**src/rtl/noc_xbar_pkg.sv**
```systemverilog
// ============================================================================
// Module   : noc_xbar_pkg
// Brief    : Shared constants, port-index enum and select-width helper for
//            the registered NoC crossbar.
// Revision : 1.0 - initial release
// ============================================================================
`default_nettype none

package noc_xbar_pkg;

    localparam int NOC_FLIT_W = 32;
    localparam int NOC_PORTS  = 5;

    typedef enum logic [2:0] {
        LOCAL = 3'd0,
        NORTH = 3'd1,
        EAST  = 3'd2,
        SOUTH = 3'd3,
        WEST  = 3'd4
    } noc_port_e;

    // Ceiling log2, usable in parameter defaults.
    function automatic int sel_width(input int n);
        int w;
        w = 0;
        for (int p = 1; p < n; p = p * 2) begin
            w = w + 1;
        end
        return w;
    endfunction

endpackage

`default_nettype wire

```
**src/rtl/noc_xbar_out_stage.sv**
```systemverilog
// ============================================================================
// Module   : noc_xbar_out_stage
// Brief    : One crossbar output: single-flit register with valid/ready
//            handshake and optional saturating flit counter
//            (NOC_XBAR_STATS_EN).
// Revision : 1.0 - initial release
// ============================================================================
`default_nettype none

module noc_xbar_out_stage
    import noc_xbar_pkg::*;
#(
    parameter int WIDTH = NOC_FLIT_W
`ifdef NOC_XBAR_STATS_EN
    , parameter int CNT_W = 16
`endif
) (
    input  logic             clk,
    input  logic             rst_n,
    input  logic             load,
    input  logic [WIDTH-1:0] din,
    input  logic             out_ready,
    output logic             can_load,
    output logic [WIDTH-1:0] out_data,
    output logic             out_valid
`ifdef NOC_XBAR_STATS_EN
    , output logic [CNT_W-1:0] flit_cnt
`endif
);

    logic [WIDTH-1:0] r_data;
    logic             r_valid;

    // Empty or draining this cycle: a new flit may be written in.
    assign can_load  = !r_valid || out_ready;
    assign out_data  = r_data;
    assign out_valid = r_valid;

    always_ff @(posedge clk or negedge rst_n) begin
        if (!rst_n) begin
            r_data  <= '0;
            r_valid <= 1'b0;
        end else if (load) begin
            r_data  <= din;
            r_valid <= 1'b1;
        end else if (r_valid && out_ready) begin
            r_valid <= 1'b0;
        end
    end

`ifdef NOC_XBAR_STATS_EN
    logic [CNT_W-1:0] r_cnt;

    always_ff @(posedge clk or negedge rst_n) begin
        if (!rst_n) begin
            r_cnt <= '0;
        end else if (load && (r_cnt != {CNT_W{1'b1}})) begin
            r_cnt <= r_cnt + 1'b1;
        end
    end

    assign flit_cnt = r_cnt;
`endif

endmodule

`default_nettype wire

```
**src/rtl/noc_xbar_reg.sv**
```systemverilog
// ============================================================================
// Module   : noc_xbar_reg
// Brief    : N_IN x N_OUT registered crossbar with per-output source select,
//            lowest-index-wins conflict resolution and sticky select error.
//            Define NOC_XBAR_STATS_EN to add per-output flit counters.
// Revision : 1.0 - initial release
// ============================================================================
`default_nettype none

module noc_xbar_reg
    import noc_xbar_pkg::*;
#(
    parameter int WIDTH = NOC_FLIT_W,
    parameter int N_IN  = NOC_PORTS,
    parameter int N_OUT = NOC_PORTS,
    parameter int SEL_W = sel_width(N_IN)
`ifdef NOC_XBAR_STATS_EN
    , parameter int CNT_W = 16
`endif
) (
    input  logic                   clk,
    input  logic                   rst_n,
    input  logic [WIDTH*N_IN-1:0]  in_data,
    input  logic [N_IN-1:0]        in_valid,
    output logic [N_IN-1:0]        in_ready,
    input  logic [SEL_W*N_OUT-1:0] sel,
    input  logic [N_OUT-1:0]       sel_en,
    output logic [WIDTH*N_OUT-1:0] out_data,
    output logic [N_OUT-1:0]       out_valid,
    input  logic [N_OUT-1:0]       out_ready,
    output logic                   conflict_err
`ifdef NOC_XBAR_STATS_EN
    , output logic [CNT_W*N_OUT-1:0] flit_cnt
`endif
);

    logic [SEL_W-1:0] w_sel [N_OUT];
    logic [WIDTH-1:0] w_mux [N_OUT];
    logic [N_OUT-1:0] w_in_rng;
    logic [N_OUT-1:0] w_cand;
    logic [N_OUT-1:0] w_win;
    logic [N_OUT-1:0] w_can_load;
    logic [N_OUT-1:0] w_xfer;
    logic             w_dup;
    logic             w_oor;
    logic             r_conflict_err;

    // Per-output source decode: range check, valid lookup and data mux.
    always_comb begin
        for (int k = 0; k < N_OUT; k++) begin
            w_sel[k]    = sel[k*SEL_W +: SEL_W];
            w_in_rng[k] = 32'(w_sel[k]) < N_IN;
            w_cand[k]   = 1'b0;
            w_mux[k]    = '0;
            for (int i = 0; i < N_IN; i++) begin
                if (32'(w_sel[k]) == i) begin
                    w_cand[k] = sel_en[k] && in_valid[i];
                    w_mux[k]  = in_data[i*WIDTH +: WIDTH];
                end
            end
        end
    end

    // Any lower-index candidate on the same source beats output k.
    always_comb begin
        w_win = '1;
        w_dup = 1'b0;
        w_oor = 1'b0;
        for (int k = 0; k < N_OUT; k++) begin
            if (sel_en[k] && !w_in_rng[k]) begin
                w_oor = 1'b1;
            end
            for (int j = 0; j < k; j++) begin
                if (w_sel[j] == w_sel[k]) begin
                    if (w_cand[j] && w_cand[k]) begin
                        w_win[k] = 1'b0;
                    end
                    if (sel_en[j] && sel_en[k] && w_in_rng[k]) begin
                        w_dup = 1'b1;
                    end
                end
            end
        end
    end

    always_comb begin
        w_xfer   = w_cand & w_win & w_can_load;
        in_ready = '0;
        for (int k = 0; k < N_OUT; k++) begin
            for (int i = 0; i < N_IN; i++) begin
                if (w_xfer[k] && (32'(w_sel[k]) == i)) begin
                    in_ready[i] = 1'b1;
                end
            end
        end
    end

    always_ff @(posedge clk or negedge rst_n) begin
        if (!rst_n) begin
            r_conflict_err <= 1'b0;
        end else if (w_dup || w_oor) begin
            r_conflict_err <= 1'b1;
        end
    end

    assign conflict_err = r_conflict_err;

    for (genvar k = 0; k < N_OUT; k++) begin : g_out
        noc_xbar_out_stage #(
            .WIDTH (WIDTH)
`ifdef NOC_XBAR_STATS_EN
            , .CNT_W (CNT_W)
`endif
        ) u_stage (
            .clk       (clk),
            .rst_n     (rst_n),
            .load      (w_xfer[k]),
            .din       (w_mux[k]),
            .out_ready (out_ready[k]),
            .can_load  (w_can_load[k]),
            .out_data  (out_data[k*WIDTH +: WIDTH]),
            .out_valid (out_valid[k])
`ifdef NOC_XBAR_STATS_EN
            , .flit_cnt (flit_cnt[k*CNT_W +: CNT_W])
`endif
        );
    end

endmodule

`default_nettype wire

```
**config.mk**
```make
export PLATFORM = ihp-sg13g2
export DESIGN_NAME = noc_xbar_reg
export DESIGN_NICKNAME = d
export VERILOG_FILES = /design/src/rtl/noc_xbar_pkg.sv /design/src/rtl/noc_xbar_out_stage.sv /design/src/rtl/noc_xbar_reg.sv
export SDC_FILE = /design/constraint.sdc
export NUM_CORES = 1
export LEC_CHECK = 0
export BUFFER_PORTS_ARGS = -buffer_cell sg13g2_buf_1
export CORE_MARGIN = 20
export CORE_UTILIZATION = 40
export CTS_BUF_LIST = sg13g2_buf_2 sg13g2_buf_4 sg13g2_buf_8
export CTS_CLUSTER_DIAMETER = 60
export DETAILED_ROUTE_END_ITERATION = 8
export SLEW_MARGIN = 20
export SYNTH_ARGS = -nofsm -noshare
export SYNTH_HDL_FRONTEND = slang
export SYNTH_SLANG_ARGS = --single-unit
```
**constraint.sdc**
```tcl
create_clock -name clk -period 2 [get_ports clk]
set_input_delay 0.3 -clock clk [delete_from_list [all_inputs] [get_ports clk]]
set_output_delay 0.3 -clock clk [all_outputs]
set_load 0.01 [all_outputs]
```
======== After elaboration in Yosys (flattened, before gate mapping) ========
Cells that the tools add are included.
W data, S select, Z words.
word-level totals
  output and inout port bits .............. 171
  input bits .............................. 192
  logic and storage cells ................. 294
  register bits after elaboration ......... 166
cells by class
  muxes and demuxes ....................... 130
  bitwise logic cells ..................... 2
  magnitude comparators ................... 5
  reduce and logical (&&, ||, !) cells .... 116
  equal/unequal tests ..................... 30
operator list
  operator              count
  $mux W32              25
  $mux W1               105
  $logic_and A1 B1 Y1   90
  $eq A3 B2 Y1 const B  10
  $eq A3 B3 Y1          10
  $eq A3 B1 Y1 const B  5
  $eq A3 B3 Y1 const B  5
  $logic_not A3 Y1      5
  $lt A3 B3 Y1 const B  5
  $and A5 B5 Y5         2
  $logic_not A1 Y1      10
  $reduce_bool A2 Y1    5
  $logic_or A1 B1 Y1    6

======== Depth between registers and ports, before layout ========
Gate-level depths: netlist of the first run.
  word-level depth ........................ 23
  mapped depth ............................ 12
  gate-level depth less buffers ........... 6

======== Cells and area by module ========
Synthesis of the first run repeated with hierarchy kept, for this count alone.
second synthesis, totals
  cells, all modules ...................... 1,472
  area, all modules ....................... 25,174.3 sq um
by module, submodules not included
  module              cells an instance  area an instance (sq um)  times used  sequential area each (sq um)
  noc_xbar_reg        1,117              13,163.0                  1           49.0
  noc_xbar_out_stage  71                 2,402.3                   5           1,616.6

======== Worst setup path after synthesis of the first run ========
No wires, ideal clock.
  path type ............................... input port to output port
  start point ............................. input sel[0]
  end point ............................... output in_ready[0]
  stages .................................. 11
  setup slack ............................. 345 ps
  required time ........................... 1,700 ps
  buffers on the path ..................... 5
  arrival ................................. 1,355 ps
  cells stage by stage .................... buf_16 -> or2_1 -> o21ai_1 -> a221oi_1 -> buf_4 -> buf_8 -> o21ai_1 -> buf_8 -> buf_16 -> o21ai_1 -> or4_1
between the ends
  cells in the longest elaborated chain, start to end .. 19
  elaborated cells between the ends (all ways) .. 50
  classes of those cells .................. eq/ne: 8; mux: 30; bitwise: 2; reduce/logical: 10
RTL lines
  item                         RTL line                                source
  start, declared              noc_xbar_reg.sv:26                      input logic [SEL_W*N_OUT-1:0] sel,
  $logic_not A3 Y1             noc_xbar_reg.sv:56, noc_xbar_reg.sv:91
  $mux W1 (5 in series)        noc_xbar_reg.sv:56                      if (32'(w_sel[k]) == i) begin
  $logic_and A1 B1 Y1          noc_xbar_reg.sv:75                      if (w_cand[j] && w_cand[k]) begin
  $mux W1                      noc_xbar_reg.sv:75
  $mux W1                      noc_xbar_reg.sv:74                      if (w_sel[j] == w_sel[k]) begin
  $mux W1                      noc_xbar_reg.sv:75
  $mux W1                      noc_xbar_reg.sv:74
  $mux W1                      noc_xbar_reg.sv:75
  $mux W1                      noc_xbar_reg.sv:74
  $mux W1                      noc_xbar_reg.sv:75
  $mux W1                      noc_xbar_reg.sv:74
  $and A5 B5 Y5 (2 in series)  noc_xbar_reg.sv:87                      w_xfer = w_cand & w_win & w_can_load;
  $logic_and A1 B1 Y1          noc_xbar_reg.sv:91                      if (w_xfer[k] && (32'(w_sel[k]) == i)) begin
  $mux W1 *                    noc_xbar_reg.sv:91
  end, declared                noc_xbar_reg.sv:25                      output logic [N_IN-1:0] in_ready,
Every way passes the cells marked *; elsewhere a longest branch is shown, timed or not.

======== Worst setup path in the final report of the first run ========
  start point ............................. input sel[5]
  end point ............................... output in_ready[0]
between the ends
  cells in the longest elaborated chain, start to end .. 17
  elaborated cells between the ends (all ways) .. 42
  classes of those cells .................. eq/ne: 8; mux: 23; bitwise: 2; reduce/logical: 9
RTL lines
  item                         RTL line
  $logic_not A3 Y1             noc_xbar_reg.sv:56, noc_xbar_reg.sv:91
  $mux W1 (5 in series)        noc_xbar_reg.sv:56
  $logic_and A1 B1 Y1          noc_xbar_reg.sv:75
  $mux W1                      noc_xbar_reg.sv:75
  $mux W1                      noc_xbar_reg.sv:74
  $mux W1                      noc_xbar_reg.sv:75
  $mux W1                      noc_xbar_reg.sv:74
  $mux W1                      noc_xbar_reg.sv:75
  $mux W1                      noc_xbar_reg.sv:74
  $and A5 B5 Y5 (2 in series)  noc_xbar_reg.sv:87
  $logic_and A1 B1 Y1          noc_xbar_reg.sv:91
  $mux W1 *                    noc_xbar_reg.sv:91
Marks and branches as above.

==> key figures, run 1 <==
Layout
  • Fill count: 3943
  • Post-Route Utilization: 0.444
  • Antenna cells: 0
  • Area delta synth->final: 9.81%
  • Fraction of layout cells with a size suffix above 1: 0.0661
  • Leading cell type in the layout, fill and taps excluded: buf_1
  • Final net count: 2079
  • Finished Layout Cells: 1891
  • Most frequent cells in the layout: 554 x buf_1, 218 x mux2_1, 166 x dfrbpq_1

CTS
  • CTS tree: done
  • CTS sink count: 166
  • H-Tree Depth: 5
  • Clock Latency Late Sink: 0.32 ns
  • Cts hold-fix bufs: 0
  • Total CTS buffers: 49
  • Clock transition at path regs: 0.04 ns
  • Buffer levels on the longest clock path: 3
  • CTS root buf: buf_8

Worst hold path
  • Hold endpoint: g_out[1].u_stage.out_valid
  • Hold_sp: out_ready[1]
  • Hold/Removal Path Class: in2reg
  • Hold path cells: 3

GRT
  • Largest net degree at the start of global routing: 17
  • Gr ovfl total: 0
  • Initial antenna violation count: 0
  • Vias in the first global route: 13.8k
  • Gr usage total: 0.129
  • Global-route wire length before repair: 123 mm

STA
  • Final Hold Viols: 0
  • Least-Margin Pin Slew: 0.415 ns
  • Layout Skew: 0.0117 ns
  • Final slew viol count: 0
  • Highest Clock Rate: 511 MHz
  • Final period utilization: 0.978
  • Final worst path period need: 1.96 ns
  • Slew headroom: 0.835
  • Fin Setup TNS: 0 ns
  • Max-fanout violation count: 1
  • Setup ws final: 0.0431 ns
  • Final setup viols: 0
  • Unrepaired setup endpoints after global routing: no

Setup path
  • Worst R2R Setup Slack: 0.62 ns
  • Worst Path Arrival: 1.66 ns
  • Reg2reg start: g_out[4].u_stage.out_valid
  • Top delay family on crit path: simple AND/OR/NAND/NOR gates
  • Crit start category: primary input
  • CP cell instances: buf_1, buf_2, xnor2_1, nand4_1, a21oi_1, or4_1, nor3_1, or4_1, buf_1
  • R2r worst-path depth: 8
  • Kind of critical path: in2out
  • Crit path max fanout: 7
  • CP max stage delay: 0.23 ns
  • CP required: 1.70 ns
  • WP buf/inv: 3
  • R2r endpoint: g_out[4].u_stage.out_data[7]
  • Critical path's slowest cell: or4_1
  • CP endpoint kind: primary output

Power
  • PwrDens: 411 nW/um^2
  • Static Leakage: 2.40 uW
  • Max VDD drop: 6720 uV

Logic synthesis
  • Post-synthesis sequential area ratio: 0.310
  • Mapped cell area: 26200 um^2
  • Syn_nets: 1730
  • Mapped Cells: 1538
  • Synth Register Bits: 166
  • Syn. warnings: 1
  • Synth Flop Type: dfrbpq_1
  • Syn_area_per_cell: 17.1 um^2
  • Yosys cell types: 35

Route
  • Final wirelength: 89.5 mm
  • WL Metal2: 39.0 mm
  • DRT Pass-1 Iters: 5
  • Metal4 wire length: 7.33 mm
  • DR WL/cell: 47.4 um
  • Via density: 7.36
  • Metal3 wire length: 42.8 mm
  • Drc violations: 0
  • Starting DRT DRC Count: 1088
  • DR vias: 13.9k
  • ANT nets after route: 0

Floorplanning
  • Well tap count: 0
  • Core ar.: 64800 um^2
  • I/O pin count: 363
  • Die W: 296 um
  • DIE HEIGHT: 296 um
  • Initial Util: 0.405
  • Row count: 67
  • Die area: 87600 um^2

Job
  • Maxcap violations: 0

Place
  • Worst slack, placed: -0.0304 ns
  • HPWL after DPL: 73.8 mm
  • Dpl cells: 1828
  • IO buf count: 362
  • Final GP Congestion: 0.616

Run status
  • Outcome: finished with violations
  • Failing checks: max-fanout violations
cell type report:
class / count / area, um^2 / share of cell area
Clock inverter: 6 / 32.7 / 0.00113
Inverter: 16 / 94.3 / 0.00328
Timing Repair Buffer: 617 / 4760 / 0.165
Clock buffer: 49 / 1160 / 0.0401
Sequential cell: 166 / 8130 / 0.282
Multi-Input combinational cell: 1037 / 14600 / 0.508
report_power, final:
group | internal [uW] | switching [uW]
Sequential | 5630 | 303
Combinational | 1310 | 1640
Clock | 1800 | 1140
Total | 8750 | 3080
per-layer routing:
layer | track usage | up-vias | part of all wire
Metal1 | - | 6341 | -
Metal2 | 0.288 | 6718 | 0.44
Metal3 | 0.222 | 825 | 0.48
Metal4 | 0.0121 | 33 | 0.082
Metal5 | 0.000972 | - | 0.0040
what timing repair did:
action	4_1_cts	5_1_grt
setup endpoints to repair	4	5
hold endpoints to repair	0	0
setup buffers	0	8
pin swaps	0	6
resized for setup	2	7
sequential cells by signal, indices dropped and copies added, names as in the netlist:
signal / cells
g_out.u_stage.out_valid: 5
conflict_err: 1
g_out.u_stage.out_data: 160
cells in the mapped netlist, drive strengths merged (21+ instances only):
master	count	area [um^2]
and2	28	254
a21o	64	813
nor2	44	341
buf	319	3380
nand2	125	907
a22oi	108	1170
mux4	96	3660
mux2	218	3960
nor2b	74	682
o21ai	135	1220
dfrbpq	166	8130
xnor2	21	305
a21oi	35	318
cells by family after synthesis:
group	after synthesis	share of synthesized area
AO/OA/AOI/OAI	345	0.136
XOR/XNOR	29	0.0161
buffers and inverters	335	0.133
flip-flops	166	0.310
multiplexers	314	0.290
AND/OR/NAND/NOR	349	0.115
worst max-delay path by stage:
| stage | depth (start not counted) | end | slack [ns] | start |
|---|---|---|---|---|
| 2_1_floorplan | 11 | in_ready[0] | 0.35 | sel[0] |
| 3_3_place_gp | 9 | in_ready[0] | -0.009 | sel[10] |
| 3_5_place_dp | 13 | g_out[0].u_stage.out_data[1] | -0.03 | sel[2] |
| 4_1_cts | 8 | in_ready[0] | 0.009 | sel[12] |
| 5_1_grt | 10 | in_ready[0] | 0.002 | sel[6] |
| 6_report | 9 | in_ready[0] | 0.04 | sel[5] |
through the flow:
step,total power (uW),instance area [um^2],hold WS (ns)
floorplan,7700,26200,0.275
global placement,8850,27500,0.270
detailed placement,8890,27500,0.275
CTS,11800,28700,0.182
global route,12200,28800,0.172
finish,11800,28800,0.195
tightest hold or removal path, cell delays in order:
cell and delay (ns):
buf_1 0.05, nand2b_1 0.08, o21ai_1 0.05
No activity file was read; power rests on OpenSTA's default activity.
==> inputs of run 2 (changes only) <==
- SETUP_SLACK_MARGIN: default -> 0.3
- SYNTH_HIERARCHICAL: default -> 1
==> run 2 against run 1 <==
Compared with the run above: the flow finishes with violations (max-fanout violations, negative setup slack); cell area grew 6.4%; via count grew 10%; first-iteration DRC count grew 40%; hold slack is essentially flat; final cell count grew 12%; non-clock buffer count grew 119; synthesized cell count shrank 4.3%; critical path type is now in2reg; largest power group unchanged; highest routed layer unchanged.
==> key figures, run 2 <==
Job
  • Maxcap violations: 0 (unchanged)

Run status
  • Failing checks: max-fanout violations, negative setup slack
  • Outcome: finished with violations

Layout
  • Most frequent cells in the layout: 630 x buf_1, 428 x mux2_1, 204 x a22oi_1
  • Leading cell type in the layout, fill and taps excluded: buf_1
  • Antenna cells: 0 (unchanged)
  • Fill count: 3616 (-8.3%)
  • Max reg flops: 160 (unchanged)
  • Area delta synth->final: 21.7%
  • Fraction of layout cells with a size suffix above 1: 0.0911 (+0.0250)
  • Final net count: 2307 (+11%)

CTS
  • CTS tree: done
  • Total CTS buffers: 49 (unchanged)
  • Cts hold-fix bufs: 0 (unchanged)
  • CTS root buf: buf_8
  • Buffer levels on the longest clock path: 3 (unchanged)
  • CTS sink count: 166 (unchanged)
  • Clock Latency Late Sink: 0.31 ns (about the same)
  • H-Tree Depth: 5 (unchanged)
  • Clock transition at path regs: 0.03 ns (about the same)

Logic synthesis
  • Ranking of synthesized cells by area: dfrbpq_1 32%, mux2_1 31%, a22oi_1 8.8%
  • Mapped Cells: 1472 (-4.3%)
  • Syn. warnings: 8 (+7)
  • Syn_nets: 1664 (-3.8%)
  • Yosys cell types: 33 (-5.7%)
  • Most frequent cells after synthesis: 428 x mux2_1, 204 x a22oi_1, 166 x dfrbpq_1
  • Syn_area_per_cell: 17.1 um^2 (+0.33%)
  • Cell type with the largest total area after synthesis: dfrbpq_1
  • Most frequent cell after synthesis: mux2_1
  • Mapped cell area: 25200 um^2 (-4.0%)
  • Post-synthesis sequential area ratio: 0.323 (+0.0129)
  • Synth top area share: 0.323 (+0.0129)
  • Synth Flop Type: dfrbpq_1
  • Synth Register Bits: 166 (unchanged)

Floorplanning
  • Die W: 291 um (-1.7%)
  • DIE HEIGHT: 291 um (-1.7%)
  • Well tap count: 0 (unchanged)
  • Row count: 65 (-3.0%)
  • Core ar.: 61600 um^2 (-5.0%)
  • Initial Util: 0.409 (+0.00433)
  • Die area: 84600 um^2 (-3.4%)
  • I/O pin count: 363 (unchanged)

Worst hold path
  • Hold/Removal Path Class: in2reg
  • Hold_sp: out_ready[3]

Setup path
  • Worst Path Arrival: 2.30 ns (+0.64 ns)
  • CP required: 2.20 ns (+0.50 ns)
  • Crit start category: primary input
  • Most used cell, CP: buf_1
  • Critical Path Start: sel[11]
  • Crit path max fanout: 8 (+1)
  • Kind of critical path: in2reg
  • Reg2reg start: g_out[3].u_stage/out_valid
  • CP max stage delay: 0.14 ns (-0.09 ns)
  • CP endpoint kind: register
  • Critical path's slowest cell: xnor2_1

STA
  • Max-fanout violation count: 1 (unchanged)
  • Final worst path period need: 2.10 ns (+0.144 ns)
  • Least-Margin Pin Slew: 0.463 ns (+0.0480 ns)
  • Final Hold Viols: 0 (unchanged)
  • Setup ws final: -0.100 ns (-0.144 ns)
  • Final slew viol count: 0 (unchanged)
  • Hold_ws: 0.195 ns (+0.000494 ns)
  • Unrepaired setup endpoints after global routing: yes
  • Final period utilization: 1.05 (+0.0718)
  • Slew headroom: 0.815 (-0.0192)
  • Final setup viols: 2 (+2)
  • Fin Setup TNS: -0.153 ns (-0.153 ns)
  • Highest Clock Rate: 476 MHz (-6.8%)
  • Layout Skew: 0.00969 ns (-0.00205 ns)

GRT
  • Vias in the first global route: 14.6k (+6.5%)
  • Initial antenna violation count: 0 (unchanged)
  • Gr ovfl total: 0 (unchanged)
  • Largest net degree at the start of global routing: 17 (unchanged)
  • Global-route wire length before repair: 127 mm (+3.0%)
  • Gr usage total: 0.136 (+0.00708)

Power
  • PwrDens: 394 nW/um^2 (-4.0%)
  • Max VDD drop: 10500 uV (+56%)
  • Static Leakage: 2.12 uW (-12%)

Route
  • ANT nets after route: 0 (unchanged)
  • Via density: 7.24 (-1.7%)
  • DR WL/cell: 43.4 um (-8.4%)
  • DRT Pass-1 Iters: 5 (unchanged)
  • Drc violations: 0 (unchanged)
  • DR vias: 15.3k (+10%)
  • Final wirelength: 91.9 mm (+2.7%)
  • Starting DRT DRC Count: 1528 (+40%)

Place
  • HPWL after DPL: 72.6 mm (-1.7%)
  • Final GP Congestion: 0.597 (-3.1%)
  • IO buf count: 362 (unchanged)
[run 2: final timing paths]
check / end / slack [ns] / cells past startpoint
setup / recovery: conflict_err / -0.10 / 25
hold / removal: g_out[3].u_stage/out_valid / 0.20 / 3
setup reg to reg: g_out[3].u_stage/out_valid / 0.02 / 20
hold reg to reg: g_out[4].u_stage/out_data[12] / 0.31 / 1
max in group asynchronous: g_out[2].u_stage/out_data[28] / 0.94 / 4
min in group asynchronous: g_out[0].u_stage/out_data[27] / 0.57 / 2
[run 2: critical path, delay by kind of cell]
family | cells | cell delay (ns)
AOI/OAI and AO/OA | 1 | 0.09
xor gates and xnor gates | 1 | 0.14
buffers and inverters | 20 | 1.48
and+or+nand+nor | 3 | 0.27
[run 2: repair_timing]
action | in CTS | in global routing
pin swaps | 32 | 20
resized for setup | 88 | 14
setup endpoints to repair | 12 | 7
setup buffers | 65 | 37
[run 2: kinds of logic (layout without fill, tap and decap cells)]
family                    Yosys count  after routing  synth area share
AOI/OAI and AO/OA                 383            383             0.153
xor gates and xnor gates           29             29            0.0167
buffers and inverters             158            805            0.0844
muxes                             445            445             0.323
and+or+nand+nor                   291            291            0.0990
DFF                               166            166             0.323
[run 2: power by group]
part / internal [uW] / switching, uW
logic: 1470 / 1660
registers: 5720 / 331
clock network: 1800 / 1090
total: 9000 / 3080
[run 2: cell type report]
cell class	count	area, um^2	share of cell area
clock buffer	49	1160	0.0377
clock inverter	6	32.7	0.00107
inverter	14	78.0	0.00255
multi-input combinational	1148	15000	0.489
sequential	166	8130	0.265
timing repair buffer	736	6250	0.204
[run 2: per-layer routing]
metal	share of wire	wire (um)	vias to the layer above	track usage
Metal4	0.096	8860	38	0.0135
Metal2	0.45	41100	7294	0.318
Metal1	-	-	6893	-
Metal3	0.46	41900	1108	0.223
Metal5	0.0014	127	-	0
[run 2: through the flow]
step | instance area [um^2] | power, uW | setup WS, ns | util | std cells
final | 30600 | 12100 | -0.100 | 0.498 | 2119
after CTS | 30200 | 12000 | 0.235 | 0.491 | 2082
after detailed placement | 28100 | 9070 | -0.107 | 0.456 | 1962
after global routing | 30600 | 12500 | -0.114 | 0.498 | 2119
after floorplan | 25200 | 7710 | 0.375 | - | 1472
after global placement | 28100 | 9020 | -0.0729 | 0.456 | 1961
